### src/rtl/ser_sched_pkg.sv
// Shared types and helpers for the serializer round-robin scheduler.
package ser_sched_pkg;

    typedef enum logic [1:0] {
        IDLE       = 2'd0,
        WAIT_START = 2'd1,
        WAIT_DONE  = 2'd2
    } state_e;

    // Smallest non-zero mod the serializer can transmit; 0 encodes a full word.
    localparam int MIN_MOD = 3;

    function automatic logic mod_is_valid(input int unsigned mod);
        return (mod == 0) || (mod >= MIN_MOD);
    endfunction

endpackage

### src/rtl/rr_arbiter.sv
// Combinational round-robin arbiter: the first requester after ptr wins,
// wrapping modulo N. Produces a one-hot grant plus its encoded index.
module rr_arbiter #(
    parameter int N  = 4,
    parameter int IW = $clog2(N)
) (
    input  logic [N-1:0]  req,
    input  logic [IW-1:0] ptr,
    output logic [N-1:0]  gnt,
    output logic [IW-1:0] idx,
    output logic          any
);

    // Scan ptr+1 .. ptr+N (wrapped) and keep the first active request.
    always_comb begin
        int unsigned pos;
        gnt = '0;
        idx = '0;
        any = 1'b0;
        pos = 0;
        for (int i = 1; i <= N; i++) begin
            pos = 32'(ptr) + 32'(i);
            if (pos >= 32'(N)) pos = pos - 32'(N);
            if (!any && req[IW'(pos)]) begin
                any              = 1'b1;
                gnt[IW'(pos)]    = 1'b1;
                idx              = IW'(pos);
            end
        end
    end

endmodule

### src/rtl/ser_rr_scheduler.sv
// ser_rr_scheduler: time-shares one serializer among CH_NUM word producers.
// One word in flight at a time; words with an untransmittable mod are dropped.
// Optional per-channel issue/drop statistics: define SER_RR_SCHEDULER_STAT_EN.
module ser_rr_scheduler
    import ser_sched_pkg::*;
#(
    parameter int  CH_NUM     = 4,
    parameter int  DATA_W     = 16,
    parameter int  DATA_MOD_W = 4,
    parameter int  START_TMO  = 4,
    localparam int ID_W       = $clog2(CH_NUM)
) (
    input  logic                               clk_i,
    input  logic                               srst_n_i,
    input  logic [CH_NUM-1:0][DATA_W-1:0]      req_data_i,
    input  logic [CH_NUM-1:0][DATA_MOD_W-1:0]  req_mod_i,
    input  logic [CH_NUM-1:0]                  req_val_i,
    output logic [CH_NUM-1:0]                  req_ready_o,
    output logic [DATA_W-1:0]                  ser_data_o,
    output logic [DATA_MOD_W-1:0]              ser_data_mod_o,
    output logic                               ser_data_val_o,
    input  logic                               ser_busy_i,
    output logic [ID_W-1:0]                    grant_id_o,
    output logic                               drop_o,
`ifdef SER_RR_SCHEDULER_STAT_EN
    output logic                               tmo_o,
    output logic [CH_NUM-1:0][15:0]            stat_issued_o,
    output logic [CH_NUM-1:0][15:0]            stat_dropped_o
`else
    output logic                               tmo_o
`endif
);

    localparam int CNT_W = $clog2(START_TMO + 1);

    state_e                 state_q, state_d;
    logic [ID_W-1:0]        ptr_q;
    logic [CNT_W-1:0]       cnt_q;

    logic [CH_NUM-1:0]      arb_gnt;
    logic [ID_W-1:0]        arb_idx;
    logic                   arb_any;

    logic                   can_grant;
    logic                   accept;
    logic                   mod_ok;
    logic                   issue;
    logic                   drop;
    logic                   tmo;
    logic                   cnt_last;
    logic [DATA_MOD_W-1:0]  sel_mod;

    rr_arbiter #(
        .N  (CH_NUM),
        .IW (ID_W)
    ) u_arb (
        .req (req_val_i),
        .ptr (ptr_q),
        .gnt (arb_gnt),
        .idx (arb_idx),
        .any (arb_any)
    );

    assign sel_mod  = req_mod_i[arb_idx];
    assign cnt_last = (cnt_q == CNT_W'(START_TMO - 1));

    // State register.
    always_ff @(posedge clk_i) begin
        if (!srst_n_i) state_q <= IDLE;
        else           state_q <= state_d;
    end

    // Next state: issue opens the busy handshake, busy rise/fall closes it.
    always_comb begin
        state_d = state_q;
        case (state_q)
            IDLE:       if (issue) state_d = WAIT_START;
            WAIT_START: begin
                if (ser_busy_i)    state_d = WAIT_DONE;
                else if (cnt_last) state_d = IDLE;
            end
            WAIT_DONE:  if (!ser_busy_i) state_d = IDLE;
            default:    state_d = IDLE;
        endcase
    end

    // Ready gating and the per-cycle issue/drop/timeout decisions.
    always_comb begin
        can_grant   = srst_n_i && (state_q == IDLE) && !ser_busy_i;
        req_ready_o = can_grant ? arb_gnt : '0;
        accept      = can_grant && arb_any;
        mod_ok      = mod_is_valid(32'(sel_mod));
        issue       = accept && mod_ok;
        drop        = accept && !mod_ok;
        tmo         = (state_q == WAIT_START) && !ser_busy_i && cnt_last;
    end

    // Start-wait counter: zero outside WAIT_START so every entry starts fresh.
    always_ff @(posedge clk_i) begin
        if (!srst_n_i || state_q != WAIT_START) cnt_q <= '0;
        else                                    cnt_q <= cnt_q + CNT_W'(1);
    end

    // Registered serializer interface, pulses, and round-robin pointer.
    always_ff @(posedge clk_i) begin
        if (!srst_n_i) begin
            ptr_q          <= ID_W'(CH_NUM - 1);
            grant_id_o     <= '0;
            ser_data_o     <= '0;
            ser_data_mod_o <= '0;
            ser_data_val_o <= 1'b0;
            drop_o         <= 1'b0;
            tmo_o          <= 1'b0;
        end else begin
            ser_data_val_o <= issue;
            drop_o         <= drop;
            tmo_o          <= tmo;
            if (accept) begin
                ptr_q      <= arb_idx;
                grant_id_o <= arb_idx;
            end
            if (issue) begin
                ser_data_o     <= req_data_i[arb_idx];
                ser_data_mod_o <= sel_mod;
            end
        end
    end

`ifdef SER_RR_SCHEDULER_STAT_EN
    // Saturating per-channel counters, updated on the edge that raises the pulse.
    always_ff @(posedge clk_i) begin
        if (!srst_n_i) begin
            stat_issued_o  <= '0;
            stat_dropped_o <= '0;
        end else begin
            for (int ch = 0; ch < CH_NUM; ch++) begin
                if (arb_idx == ID_W'(ch)) begin
                    if (issue && stat_issued_o[ch] != 16'hFFFF)
                        stat_issued_o[ch] <= stat_issued_o[ch] + 16'd1;
                    if (drop && stat_dropped_o[ch] != 16'hFFFF)
                        stat_dropped_o[ch] <= stat_dropped_o[ch] + 16'd1;
                end
            end
        end
    end
`endif

endmodule

### config.mk
export PLATFORM = asap7
export DESIGN_NAME = ser_rr_scheduler
export DESIGN_NICKNAME = d
export VERILOG_FILES = /design/src/rtl/ser_sched_pkg.sv /design/src/rtl/rr_arbiter.sv /design/src/rtl/ser_rr_scheduler.sv
export SDC_FILE = /design/constraint.sdc
export NUM_CORES = 1
export LEC_CHECK = 0
export CORE_ASPECT_RATIO = 1.2
export CORE_UTILIZATION = 42
export CORNER = WC
export CTS_BUF_LIST = BUFx4_ASAP7_75t_R
export DETAILED_ROUTE_END_ITERATION = 12
export DONT_BUFFER_PORTS = 1
export PLACE_DENSITY = 0.65
export SETUP_SLACK_MARGIN = 30.0
export SLEW_MARGIN = 5
export SYNTH_ARGS = -nofsm -noshare
export SYNTH_HDL_FRONTEND = slang
export SYNTH_SLANG_ARGS = --single-unit
export TNS_END_PERCENT = 30
### constraint.sdc
# times in ps, capacitances in fF
create_clock -name clk_i -period 1320 [get_ports clk_i]
set_clock_uncertainty 20 [all_clocks]
set_input_delay 132 -clock clk_i [delete_from_list [all_inputs] [get_ports clk_i]]
set_output_delay 132 -clock clk_i [all_outputs]
set_load 1 [all_outputs]
### asap7_excerpts/config.mk
# From asap7/config.mk (excerpt)
# A value set with ?= is a default, which the design's own settings replace.
export DONT_USE_CELLS          = *x1p*_ASAP7* *xp*_ASAP7*
export DONT_USE_CELLS          += SDF* ICG*
export PLACE_DENSITY ?= 0.60
export MIN_ROUTING_LAYER       ?= M2
export MIN_CLK_ROUTING_LAYER   ?= M4
export MAX_ROUTING_LAYER       ?= M7
### asap7_excerpts/tech.lef
# From asap7/lef/asap7_tech_1x_201209.lef (excerpt)
LAYER M2
  TYPE ROUTING ;
  DIRECTION HORIZONTAL ;
  WIDTH 0.018 ;
  PITCH 0.045 0.036 ;
END M2
LAYER M3
  TYPE ROUTING ;
  DIRECTION VERTICAL ;
  PITCH 0.036 ;
  WIDTH 0.018 ;
END M3
LAYER M4
  TYPE ROUTING ;
  DIRECTION HORIZONTAL ;
  PITCH 0.048 ;
  WIDTH 0.024 ;
END M4
LAYER M5
  TYPE ROUTING ;
  DIRECTION VERTICAL ;
  PITCH 0.048 ;
  WIDTH 0.024 ;
END M5
LAYER M6
  TYPE ROUTING ;
  DIRECTION HORIZONTAL ;
  PITCH 0.064 ;
  WIDTH 0.032 ;
END M6
LAYER M7
  TYPE ROUTING ;
  DIRECTION VERTICAL ;
  PITCH 0.064 ;
  WIDTH 0.032 ;
  TYPE ROUTING ;
  DIRECTION VERTICAL ;
END M7
# From asap7/lef/asap7sc7p5t_28_R_1x_220121a.lef (excerpt)
SITE asap7sc7p5t
  CLASS CORE ;
  SIZE 0.054 BY 0.270 ;
END asap7sc7p5t
### asap7_excerpts/setRC.tcl
# From asap7/setRC.tcl (excerpt)
# Resistance in kohm and capacitance in fF, per um of wire. Final timing uses extracted values instead.
set_layer_rc -layer M2 -resistance 4.62311E-02 -capacitance 1.84542E-01
set_layer_rc -layer M3 -resistance 3.63251E-02 -capacitance 1.53955E-01
set_layer_rc -layer M4 -resistance 2.03083E-02 -capacitance 1.89434E-01
set_layer_rc -layer M5 -resistance 1.93005E-02 -capacitance 1.71593E-01
set_layer_rc -layer M6 -resistance 1.18619E-02 -capacitance 1.76146E-01
set_layer_rc -layer M7 -resistance 1.25311E-02 -capacitance 1.47030E-01
set_wire_rc -signal -resistance 3.23151E-02 -capacitance 1.73323E-01
set_wire_rc -clock -resistance 5.13971E-02 -capacitance 1.44549E-01
### asap7_excerpts/cells.lib
/* Excerpt of the cell library that the flow read, with its values unchanged. Cells: for some kinds
   of gate, the type with the most total area after synthesis of the first run. It also covers part
   of the worst setup path after synthesis of the first run. Some of that path's arcs have their
   delay table, with only the index points near the path's slews and loads. Where several tables fit
   an arc's edges, the slowest sets its delay; tables that set no delay on this path are left out.
   Further tables are examples, with their first few index points only. All files have the units and
   conditions of the first. Everything else is left out. */
/* asap7/lib/NLDM/asap7sc7p5t_AO_RVT_SS_nldm_211120.lib.gz */
library (asap7sc7p5t_AO_RVT_SS_nldm_211120) {
  delay_model : table_lookup;
  capacitive_load_unit (1,ff);
  leakage_power_unit : "1pW";
  time_unit : "1ps";
  voltage_unit : "1V";
  nom_temperature : 100;
  nom_voltage : 0.63;
  operating_conditions (PVT_0P63V_100C) {
    process : 1;
    temperature : 100;
    voltage : 0.63;
  }
  lu_table_template (delay_template_7x7_x1) {
    variable_1 : input_net_transition;
    variable_2 : total_output_net_capacitance;
  }
  cell (AO211x2_ASAP7_75t_R) {
    area : 0.23328;
    pin (Y) {
      direction : output;
      function : "(A1 * A2) + (B) + (C)";
      timing () {
        related_pin : "B";
        timing_sense : positive_unate;
        timing_type : combinational;
        when : "(A1 * !A2 * !C)";
        cell_rise (delay_template_7x7_x1) {
          index_1 ("20, 40");
          index_2 ("1.44, 2.88");
          values ( \
            "37.3209, 43.0632", \
            "44.8937, 50.6137" \
          );
        }
      }
    }
    pin (A1) {
      direction : input;
      capacitance : 0.843544;
    }
    pin (A2) {
      direction : input;
      capacitance : 0.793978;
    }
    pin (B) {
      direction : input;
      capacitance : 0.768002;
    }
    pin (C) {
      direction : input;
      capacitance : 0.807729;
    }
  }
  cell (AO21x1_ASAP7_75t_R) {
    area : 0.08748;
    leakage_power () {
      value : 1595.57;
    }
    pin (Y) {
      direction : output;
      function : "(A1 * A2) + (B)";
    }
    pin (A1) {
      direction : input;
      capacitance : 0.514506;
    }
    pin (A2) {
      direction : input;
      capacitance : 0.528252;
    }
    pin (B) {
      direction : input;
      capacitance : 0.529141;
    }
  }
}
/* asap7/lib/NLDM/asap7sc7p5t_INVBUF_RVT_SS_nldm_220122.lib.gz */
library (asap7sc7p5t_INVBUF_RVT_SS_nldm_211120) {
  lu_table_template (delay_template_7x7_x1) {
    variable_1 : input_net_transition;
    variable_2 : total_output_net_capacitance;
  }
  cell (BUFx6f_ASAP7_75t_R) {
    area : 0.1458;
    pin (Y) {
      direction : output;
      function : "A";
      timing () {
        related_pin : "A";
        timing_sense : positive_unate;
        timing_type : combinational;
        cell_fall (delay_template_7x7_x1) {
          index_1 ("20, 40, 80");
          index_2 ("2.88, 5.76, 11.52");
          values ( \
            "28.8082, 32.1925, 37.8381", \
            "35.6888, 39.0962, 44.7122", \
            "45.8207, 49.4843, 55.4354" \
          );
        }
      }
    }
    pin (A) {
      direction : input;
      capacitance : 1.11924;
    }
  }
}
/* asap7/lib/NLDM/asap7sc7p5t_OA_RVT_SS_nldm_211120.lib.gz */
library (asap7sc7p5t_OA_RVT_SS_nldm_211120) {
  lu_table_template (delay_template_7x7_x1) {
    variable_1 : input_net_transition;
    variable_2 : total_output_net_capacitance;
  }
  cell (OA211x2_ASAP7_75t_R) {
    area : 0.11664;
    leakage_power () {
      value : 2244.72;
    }
    pin (Y) {
      direction : output;
      function : "(A1 * B * C) + (A2 * B * C)";
    }
    pin (A1) {
      direction : input;
      capacitance : 0.452518;
    }
    pin (A2) {
      direction : input;
      capacitance : 0.481403;
    }
    pin (B) {
      direction : input;
      capacitance : 0.364942;
    }
    pin (C) {
      direction : input;
      capacitance : 0.375156;
    }
  }
  cell (OA21x2_ASAP7_75t_R) {
    area : 0.10206;
    pin (Y) {
      direction : output;
      function : "(A1 * B) + (A2 * B)";
      timing () {
        related_pin : "A2";
        timing_sense : positive_unate;
        timing_type : combinational;
        cell_fall (delay_template_7x7_x1) {
          index_1 ("10, 20, 40");
          index_2 ("1.44, 2.88");
          values ( \
            "37.5115, 42.8057", \
            "40.2472, 45.5464", \
            "46.4492, 51.7218" \
          );
        }
      }
    }
    pin (A1) {
      direction : input;
      capacitance : 0.513005;
    }
    pin (A2) {
      direction : input;
      capacitance : 0.542924;
    }
    pin (B) {
      direction : input;
      capacitance : 0.531608;
    }
  }
  cell (OAI21x1_ASAP7_75t_R) {
    area : 0.11664;
    pin (Y) {
      direction : output;
      function : "(!A1 * !A2) + (!B)";
      timing () {
        related_pin : "A2";
        timing_sense : negative_unate;
        timing_type : combinational;
        cell_fall (delay_template_7x7_x1) {
          index_1 ("40, 80");
          index_2 ("2.88, 5.76, 11.52");
          values ( \
            "29.7873, 42.5537, 67.5374", \
            "38.1555, 52.697, 78.3975" \
          );
        }
      }
    }
    pin (A1) {
      direction : input;
      capacitance : 1.02824;
    }
    pin (A2) {
      direction : input;
      capacitance : 0.874367;
    }
    pin (B) {
      direction : input;
      capacitance : 1.16756;
    }
  }
  cell (OAI22x1_ASAP7_75t_R) {
    area : 0.1458;
    pin (Y) {
      direction : output;
      function : "(!A1 * !A2) + (!B1 * !B2)";
      timing () {
        related_pin : "A1";
        timing_sense : negative_unate;
        timing_type : combinational;
        when : "(!A2 * B1 * !B2)";
        cell_rise (delay_template_7x7_x1) {
          index_1 ("5, 10, 20, 40");
          index_2 ("2.88, 5.76");
          values ( \
            "29.8143, 48.2553", \
            "31.1428, 49.6253", \
            "33.5953, 52.1809", \
            "38.4228, 57.1281" \
          );
        }
      }
    }
    pin (A1) {
      direction : input;
      capacitance : 0.986373;
    }
    pin (A2) {
      direction : input;
      capacitance : 1.12479;
    }
    pin (B1) {
      direction : input;
      capacitance : 0.900174;
    }
    pin (B2) {
      direction : input;
      capacitance : 1.03847;
    }
  }
}
/* asap7/lib/NLDM/asap7sc7p5t_SEQ_RVT_SS_nldm_220123.lib */
library (asap7sc7p5t_SEQ_RVT_SS_nldm_220123) {
  power_lut_template (passive_power_template_7x1) {
    variable_1 : input_transition_time;
  }
  cell (DFFHQNx1_ASAP7_75t_R) {
    area : 0.2916;
    leakage_power () {
      value : 3148.24;
    }
    pin (QN) {
      direction : output;
      function : "IQN";
    }
    pin (CLK) {
      direction : input;
      capacitance : 0.446638;
      internal_power () {
        when : "(!D * !QN)";
        fall_power (passive_power_template_7x1) {
          index_1 ("5, 10");
          values ( \
            "0.451302, 0.449199" \
          );
        }
      }
    }
    pin (D) {
      direction : input;
      capacitance : 0.524726;
    }
    ff (IQN,IQNN) {
      clocked_on : "CLK";
      next_state : "!D";
    }
  }
}
/* asap7/lib/NLDM/asap7sc7p5t_SIMPLE_RVT_SS_nldm_211120.lib.gz */
library (asap7sc7p5t_SIMPLE_RVT_SS_nldm_211120) {
  lu_table_template (delay_template_7x7_x1) {
    variable_1 : input_net_transition;
    variable_2 : total_output_net_capacitance;
  }
  power_lut_template (power_template_7x7_x1) {
    variable_1 : input_transition_time;
    variable_2 : total_output_net_capacitance;
  }
  cell (AND2x2_ASAP7_75t_R) {
    area : 0.08748;
    leakage_power () {
      value : 2258.46;
    }
    pin (Y) {
      direction : output;
      function : "(A * B)";
      internal_power () {
        related_pin : "B";
        rise_power (power_template_7x7_x1) {
          index_1 ("5, 10");
          index_2 ("1.44, 2.88, 5.76");
          values ( \
            "0.138848, 0.144898, 0.150271", \
            "0.13715, 0.142799, 0.148319" \
          );
        }
      }
    }
    pin (A) {
      direction : input;
      capacitance : 0.447496;
    }
    pin (B) {
      direction : input;
      capacitance : 0.490388;
    }
  }
  cell (AND4x1_ASAP7_75t_R) {
    area : 0.10206;
    pin (Y) {
      direction : output;
      function : "(A * B * C * D)";
      timing () {
        related_pin : "D";
        timing_sense : positive_unate;
        timing_type : combinational;
        cell_rise (delay_template_7x7_x1) {
          index_1 ("20, 40");
          index_2 ("0.72, 1.44");
          values ( \
            "46.4281, 52.9465", \
            "49.7909, 56.275" \
          );
        }
      }
    }
    pin (A) {
      direction : input;
      capacitance : 0.553061;
    }
    pin (B) {
      direction : input;
      capacitance : 0.510941;
    }
    pin (C) {
      direction : input;
      capacitance : 0.507309;
    }
    pin (D) {
      direction : input;
      capacitance : 0.526481;
    }
  }
  cell (OR3x1_ASAP7_75t_R) {
    area : 0.08748;
    leakage_power () {
      value : 1201.74;
    }
    pin (Y) {
      direction : output;
      function : "(A) + (B) + (C)";
    }
    pin (A) {
      direction : input;
      capacitance : 0.549179;
    }
    pin (B) {
      direction : input;
      capacitance : 0.510903;
    }
    pin (C) {
      direction : input;
      capacitance : 0.511424;
    }
  }
}
Use of the excerpt's cells after synthesis of the first run
Instances and area: DFFHQNx1 (number 32, area of all instances 9.331 um^2); AND2x2 (number 74, area of all instances 6.474 um^2); OA211x2 (number 28, area of all instances 3.266 um^2); AO21x1 (number 33, area of all instances 2.887 um^2); AND4x1 (number 23, area of all instances 2.347 um^2); OR3x1 (number 22, area of all instances 1.925 um^2); OA21x2 (number 11, area of all instances 1.123 um^2); AO211x2 (number 2, area of all instances 0.467 um^2); BUFx6f (number 3, area of all instances 0.437 um^2); OAI22x1 (number 3, area of all instances 0.437 um^2); OAI21x1 (number 2, area of all instances 0.233 um^2); other types (20) (number 137, area of all instances 12.058 um^2); all cells (number 370, area of all instances 40.984 um^2).

Worst setup path after synthesis of the first run, arc by arc
Ideal clock, no wire load.

Path kind: input to register. Arrival at the input port: 132.0 ps.

Arc by arc: BUFx3 (timing arc A to Y, transitions fall to fall, slew at the input 0.0 ps, load capacitance 5.03 fF, cell delay 30.8 ps, arrival at the output 162.8 ps); AND2x4 (timing arc B to Y, transitions fall to fall, slew at the input 24.1 ps, load capacitance 1.94 fF, cell delay 32.4 ps, arrival at the output 195.2 ps); AOI21x1 (timing arc B to Y, transitions fall to rise, slew at the input 12.8 ps, load capacitance 4.73 fF, cell delay 43.2 ps, arrival at the output 238.4 ps); OAI21x1 (timing arc A2 to Y, transitions rise to fall, slew at the input 76.7 ps, load capacitance 4.91 fF, cell delay 47.6 ps, arrival at the output 286.0 ps); BUFx6f (timing arc A to Y, transitions fall to fall, slew at the input 61.2 ps, load capacitance 5.65 fF, cell delay 44.5 ps, arrival at the output 330.4 ps); OA21x2 (timing arc A2 to Y, transitions fall to fall, slew at the input 18.7 ps, load capacitance 0.99 fF, cell delay 38.2 ps, arrival at the output 368.7 ps); OAI22x1 (timing arc A1 to Y, transitions fall to rise, slew at the input 15.8 ps, load capacitance 3.36 fF, cell delay 35.6 ps, arrival at the output 404.3 ps); AND2x2 (timing arc B to Y, transitions rise to rise, slew at the input 65.4 ps, load capacitance 1.70 fF, cell delay 46.1 ps, arrival at the output 450.4 ps); BUFx3 (timing arc A to Y, transitions rise to rise, slew at the input 21.9 ps, load capacitance 5.25 fF, cell delay 37.0 ps, arrival at the output 487.4 ps); AND4x1 (timing arc D to Y, transitions rise to rise, slew at the input 31.1 ps, load capacitance 0.76 fF, cell delay 48.7 ps, arrival at the output 536.0 ps); AO211x2 (timing arc B to Y, transitions rise to rise, slew at the input 23.8 ps, load capacitance 0.52 fF, cell delay 35.1 ps, arrival at the output 571.1 ps).

Arrival time: 571.1 ps. Required time: 1271.3 ps. Path slack: 700.2 ps.

==> results_dict.tcl, run 1 <==
set metrics [dict create \
    outcome "finished, final reports clean" \
    gp_congestion 0.555 \
    total_leakage_power_nw 489 \
    cts_setup_buffers 0 \
    vias_per_cell 7.83 \
    cts_tree "done" \
    io_buffers 0 \
    path_cells "INVx2 -> AOI21x1 -> OAI21x1 -> NOR2x1 -> OA211x2 -> AO32x1 -> OR3x1" \
    synthCells 370 \
    cap_violations 0 \
    initial_core_util 0.434 \
    yosys.area.top_type "DFFHQNx1" \
    synth-seq-cells 32 \
    grt_util_all_layers 0.0802 \
    syn-num-nets 457 \
    ir_drop_mv 0.493 \
    drtPass1Iterations 4 \
    path_max_fanout 26 \
    cts.sinks 32 \
    synth.area.top_cells "DFFHQNx1 (23%), AND2x2 (16%), OA211x2 (8.0%)" \
    die-area_um2 141 \
    ys_warn_count 1 \
    cp_num_buf_inv 1 \
    m3WireLength_um 416 \
    setup_viol 0 \
    setup_tns_ps 0 \
    cts.repair.resized 0 \
    grt_setup_unrepaired "no" \
    wl_m2_um 334 \
    cp_slowest_cell "NOR2x1" \
    diodes 0 \
    grt_pass1_wl_um 1470 \
    p_per_area_nw_per_um2 2030 \
    wl_per_cell_um 2.28 \
    slew_headroom 0.162 \
    fmax_ghz 1.43 \
    endpoint_kind "register" \
    tightest_slew_ps 268 \
    synthDistinctLibCells 31 \
    cts_buffers 5 \
    clk_latency_ps 78 \
    wl_um 965 \
    worst_setup_path_start_kind "register" \
    grt_pass1_vias 3018 \
    drt_iter0_markers 100 \
    cts_buffer_depth 2 \
    root_buffer "BUFx4" \
    final_antenna_net_count 0 \
    layout-drive-gt1-share 0.399 \
    cpPeakStageDelay_ps 141 \
    h-tree-depth 2 \
    post-route-period-util 0.531 \
    slew_violations 0 \
    critical_path_class "register to register" \
    syn_to_final_growth_pct -0.141 \
    synth.top_cell.area_share 0.228 \
    crit_family "compound AO/OA/AOI/OAI gates" \
    ys_seq_area_frac 0.228 \
    drc 0 \
    finalPower_mw 0.0833 \
    synth.avg_cell_area_um2 0.111 \
    ioPinCount 116 \
    clk_pin_slew_worst_paths_ps 31 \
    grt_start_max_net_pins 47 \
    finalHoldViolCount 0 \
    cts_hold_buf 0 \
    netlist_area_um2 41.0 \
    hpwl_um 732 \
    num_vias 3319 \
    nets 433 \
    cp.arrival_ps 754 \
    post-route-min-period_ps 701 \
    cp.required_ps 1373 \
    die_w_um 11.0 \
    min_path_type "input port to register" \
    core_um2 94.4 \
    dr_wl_m4_um 146 \
    num_rows 39 \
    fp.dieH_um 12.8 \
    grt-ovfl-total 0 \
]
[cells in the mapped netlist]
cell,instances
AND2x2,74
INVx1,34
AO21x1,33
DFFHQNx1,32
OA211x2,28
AND4x1,23
BUFx2,22
OR3x1,22
AO32x1,19
OR4x1,16
OA21x2,11
AND3x1,7
BUFx3,7
NOR2x1,7
NAND2x1,5
AOI21x1,3
BUFx6f,3
OAI22x1,3
OR2x2,3
XOR2x2,3
AO211x2,2
BUFx12f,2
OAI21x1,2
XNOR2x2,2
AND2x4,1
AO22x1,1
BUFx4f,1
INVx2,1
NAND2x2,1
NOR3x1,1
OA22x2,1
[worst register-to-register path, stage by stage (launching register included)]
cell      delay [ps]
DFFHQNx1         128
INVx2             42
AOI21x1           49
OAI21x1          133
NOR2x1           147
OA211x2           82
AO32x1            49
OR3x1             45
[placed cells by master, fill, tap and decap left out, drive strengths merged, types with 2 or more instances in the layout]
master	Yosys	routed
OA211	28	28
AO32	19	19
DFFHQN	32	32
OR3	22	22
BUF	35	10
OA21	11	11
AND3	7	7
AO21	33	33
AO211	2	2
NOR2	7	7
OR4	16	16
XNOR2	2	2
OAI22	3	3
AND4	23	23
AOI21	3	3
OAI21	2	2
XOR2	3	3
NAND2	6	6
AND2	75	75
INV	35	36
OR2	3	3
[where the power goes]
| group | switching, mW | internal, mW |
|---|---|---|
| combinational | 0.0201 | 0.0169 |
| sequential | 0.00148 | 0.0302 |
| clock | 0.00750 | 0.00655 |
[layout make-up]
class	instances	area, um^2
clock buffer	6	0.612
clock inverter	1	0.0583
fill	519	53.5
inverter	35	1.55
multi-input combinational	268	26.8
sequential	32	9.33
tap	78	2.27
timing repair buffer	4	0.292
[metrics by stage]
| step | area, um^2 | hold WS, ps | util | setup WS, ps | std cells |
|---|---|---|---|---|---|
| 6_report | 40.9 | 29.5 | 0.434 | 619 | 424 |
| 5_1_grt | 40.9 | 24.4 | 0.434 | 592 | 424 |
| 4_1_cts | 40.9 | 28.0 | 0.434 | 626 | 424 |
| 3_3_place_gp | 40.3 | 78.9 | 0.426 | 643 | 417 |
| 2_1_floorplan | 41.0 | 75.6 | - | 700 | 370 |
| 3_5_place_dp | 40.3 | 80.1 | 0.426 | 633 | 417 |
[flip-flops by register name, summed over array words and instances (netlist names)]
signal	cells
state_q	2
drop_o	1
ser_data_val_o	1
tmo_o	1
ptr_q	2
ser_data_mod_o	4
cnt_q	3
grant_id_o	2
ser_data_o	16
[path summary, 6_finish.rpt]
kind	slack (ps)	endpoint	from	depth (start not counted)
worst max-delay path	619	ser_data_o[6]	ptr_q[1]	7
worst min-delay path	30	state_q[1]	ser_busy_i	1
worst max register to register	619	ser_data_o[6]	ptr_q[1]	7
worst min register to register	80	tmo_o	cnt_q[2]	1
[cells by family (layout without fill, tap and decap cells)]
family	after synthesis	after routing	share of synthesized area
AO/OA/AOI/OAI	103	103	0.275
XOR/XNOR	5	5	0.0196
buffers and inverters	70	46	0.118
flip-flops	32	32	0.228
AND/OR/NAND/NOR	160	160	0.360
[per-layer routing]
| metal | vias up | track usage | part of all wire |
|---|---|---|---|
| M5 | 0 | 0.0374 | 0.070 |
| M1 | 1274 | - | - |
| M4 | 71 | 0.0381 | 0.15 |
| M6 | 0 | 0 | 0 |
| M3 | 305 | 0.143 | 0.43 |
| M2 | 1669 | 0.178 | 0.35 |
| M7 | - | 0 | 0 |
Power figures use the tool's default switching activity.
==> run 2, diff against run 1 <==
ABC_AREA = 1   (was not set)
PLACE_DENSITY = 0.67   (was 0.65)
clock period = 620 ps   (was 1320 ps; I/O delays follow)
==> results_dict.tcl, run 2 <==
set metrics [dict create \
    outcome "finished with violations" \
    violations "negative hold slack, negative setup slack" \
    fin_cells 526 \
    h-tree-depth 2 \
    syn-num-nets 473 \
    endpoint_kind "register" \
    fp.dieH_um 13.3 \
    core_um2 103 \
    grt_setup_unrepaired "yes" \
    drc 0 \
    cp.arrival_ps 727 \
    num_vias 3525 \
    num_rows 41 \
    grt_util_all_layers 0.0805 \
    ys.flop_type "DFFHQNx1" \
    async_flop_share 0 \
    min_path_type "input port to register" \
    min_path_cells 1 \
    nFillCells 553 \
    final_antenna_net_count 0 \
    grt_pass1_vias 3554 \
    ys_warn_count 1 \
    final_cell_mix "BUFx2 (52), INVx1 (44), OAI21x1 (40)" \
    ir_drop_mv 2.26 \
    cts_hold_buf 6 \
    cts.sinks 32 \
    wl_um 1030 \
    synth_common_cells "INVx1 (45), OAI21x1 (40), AOI21x1 (36)" \
    synthDistinctLibCells 33 \
    critical_path_class "register to register" \
    clk_latency_ps 77 \
    synth.avg_cell_area_um2 0.116 \
    pre_cts_slack_ps -84.6 \
    drt_iter0_markers 66 \
    die-area_um2 152 \
    layout-drive-gt1-share 0.345 \
    worst_setup_path_start_kind "register" \
    finalPower_mw 0.364 \
    post-route-min-period_ps 694 \
    drtPass1Iterations 4 \
    largest_register_ffs 16 \
    root_buffer "BUFx4" \
    synth.area.top_cells "DFFHQNx1 (21%), OAI21x1 (10%), AOI21x1 (9.4%)" \
    synth-seq-cells 32 \
    gp_congestion 0.552 \
    fin_ws_ps -74.2 \
    fmax_ghz 1.44 \
    largest-register "ser_data_o" \
    grt-ovfl-total 0 \
    netlist_area_um2 44.7 \
    total_leakage_power_nw 638 \
    wl_per_cell_um 1.95 \
    cp.required_ps 653 \
    yosysMostFrequentCell "INVx1" \
    io_buffers 0 \
    cap_violations 0 \
    slew_violations 0 \
    reg2regPathDepth 15 \
    tightest_slew_ps 202 \
    slew_headroom 0.368 \
    synth.top_cell.area_share 0.209 \
    grt_start_max_net_pins 33 \
    clk_pin_slew_worst_paths_ps 30 \
    place_inst 494 \
    cts_buffers 5 \
    yosys.area.top_type "DFFHQNx1" \
    die_w_um 11.4 \
    whs_ps -37.6 \
    grt_pass1_wl_um 1620 \
    reg_top3 "ser_data_o (16), ser_data_mod_o (4), cnt_q (3)" \
    post-route-period-util 1.12 \
    final_common_cell "BUFx2" \
    p_per_area_nw_per_um2 6910 \
    nets 531 \
    synthCells 386 \
    vias_per_cell 6.70 \
    path_max_fanout 9 \
    ys_seq_area_frac 0.209 \
    syn_to_final_growth_pct 17.8 \
    setup_viol 23 \
    cts_tree "done" \
    initial_core_util 0.432 \
    finalHoldViolCount 3 \
    cts_buffer_depth 2 \
    ioPinCount 116 \
    diodes 0 \
    setup_tns_ps -1531 \
    hpwl_um 824 \
]
-- run 2: what timing repair did --
item / 4_1_cts / 5_1_grt
setup buffers: 13 / 3
gates cloned: 3 / 0
pin swaps: 7 / 10
resized for setup: 12 / 3
endpoints found under the setup margin: 29 / 30
endpoints found under the hold margin: 8 / 3
-- run 2: layout make-up --
type / instances / area, um^2 / share of cell area
Clock buffer: 6 / 0.612 / 0.0116
Tap cell: 82 / 2.39 / 0.0454
Multi-Input combinational cell: 275 / 30.3 / 0.575
Timing Repair Buffer: 82 / 7.81 / 0.148
Sequential cell: 32 / 9.33 / 0.177
Clock inverter: 1 / 0.0583 / 0.00111
Inverter: 48 / 2.19 / 0.0415
-- run 2: power breakdown --
| part | internal, mW | switching [mW] |
|---|---|---|
| logic | 0.126 | 0.141 |
| registers | 0.0642 | 0.00284 |
| clock network | 0.0139 | 0.0159 |
| total | 0.204 | 0.160 |
-- run 2: critical path, cell delays in order (launching register included) --
cell and delay [ps]:
DFFHQNx1 90, BUFx6f 40, XOR2x2 66, NAND2x1 20, NAND2x1 43, NOR3x1 37, AOI21x1 32, OAI21x1 44
BUFx6f 41, AOI21x1 20, NOR2x1 34, XOR2x1 48, AOI21x1 43, BUFx6f 49, NAND2x1 19, AOI21x1 18
-- run 2: stage by stage --
step           cell area [um^2]  hold WS [ps]  utilization
3_5_place_dp               49.2          48.0        0.476
2_1_floorplan              44.7          70.3            -
4_1_cts                    52.3         -38.4        0.506
6_report                   52.7         -37.6        0.509
3_3_place_gp               49.2          48.2        0.476
5_1_grt                    52.7         -41.6        0.509
-- run 2: per-layer routing --
layer | vias to the layer above | global-route usage | routed length [um]
M1 | 1441 | - | -
M2 | 1793 | 0.158 | 345
M3 | 208 | 0.164 | 493
M4 | 83 | 0.0339 | 94
M5 | 0 | 0.0385 | 93
M6 | 0 | 0 | 0
M7 | - | 0 | 0
-- run 2: path summary, 6_finish.rpt --
kind	start	endpoint	slack, ps
worst max-delay path	ptr_q[0]	ser_data_o[5]	-74
worst min-delay path	srst_n_i	grant_id_o[0]	-38
worst max register to register	ptr_q[0]	ser_data_o[5]	-74
worst min register to register	cnt_q[1]	cnt_q[1]	74
-- run 2: cell families after synthesis --
kind of cell / after synthesis / synth area share
simple gates: 126 / 0.302
buf+inv: 79 / 0.116
flops: 32 / 0.209
compound gates: 146 / 0.362
xor+xnor: 3 / 0.0111
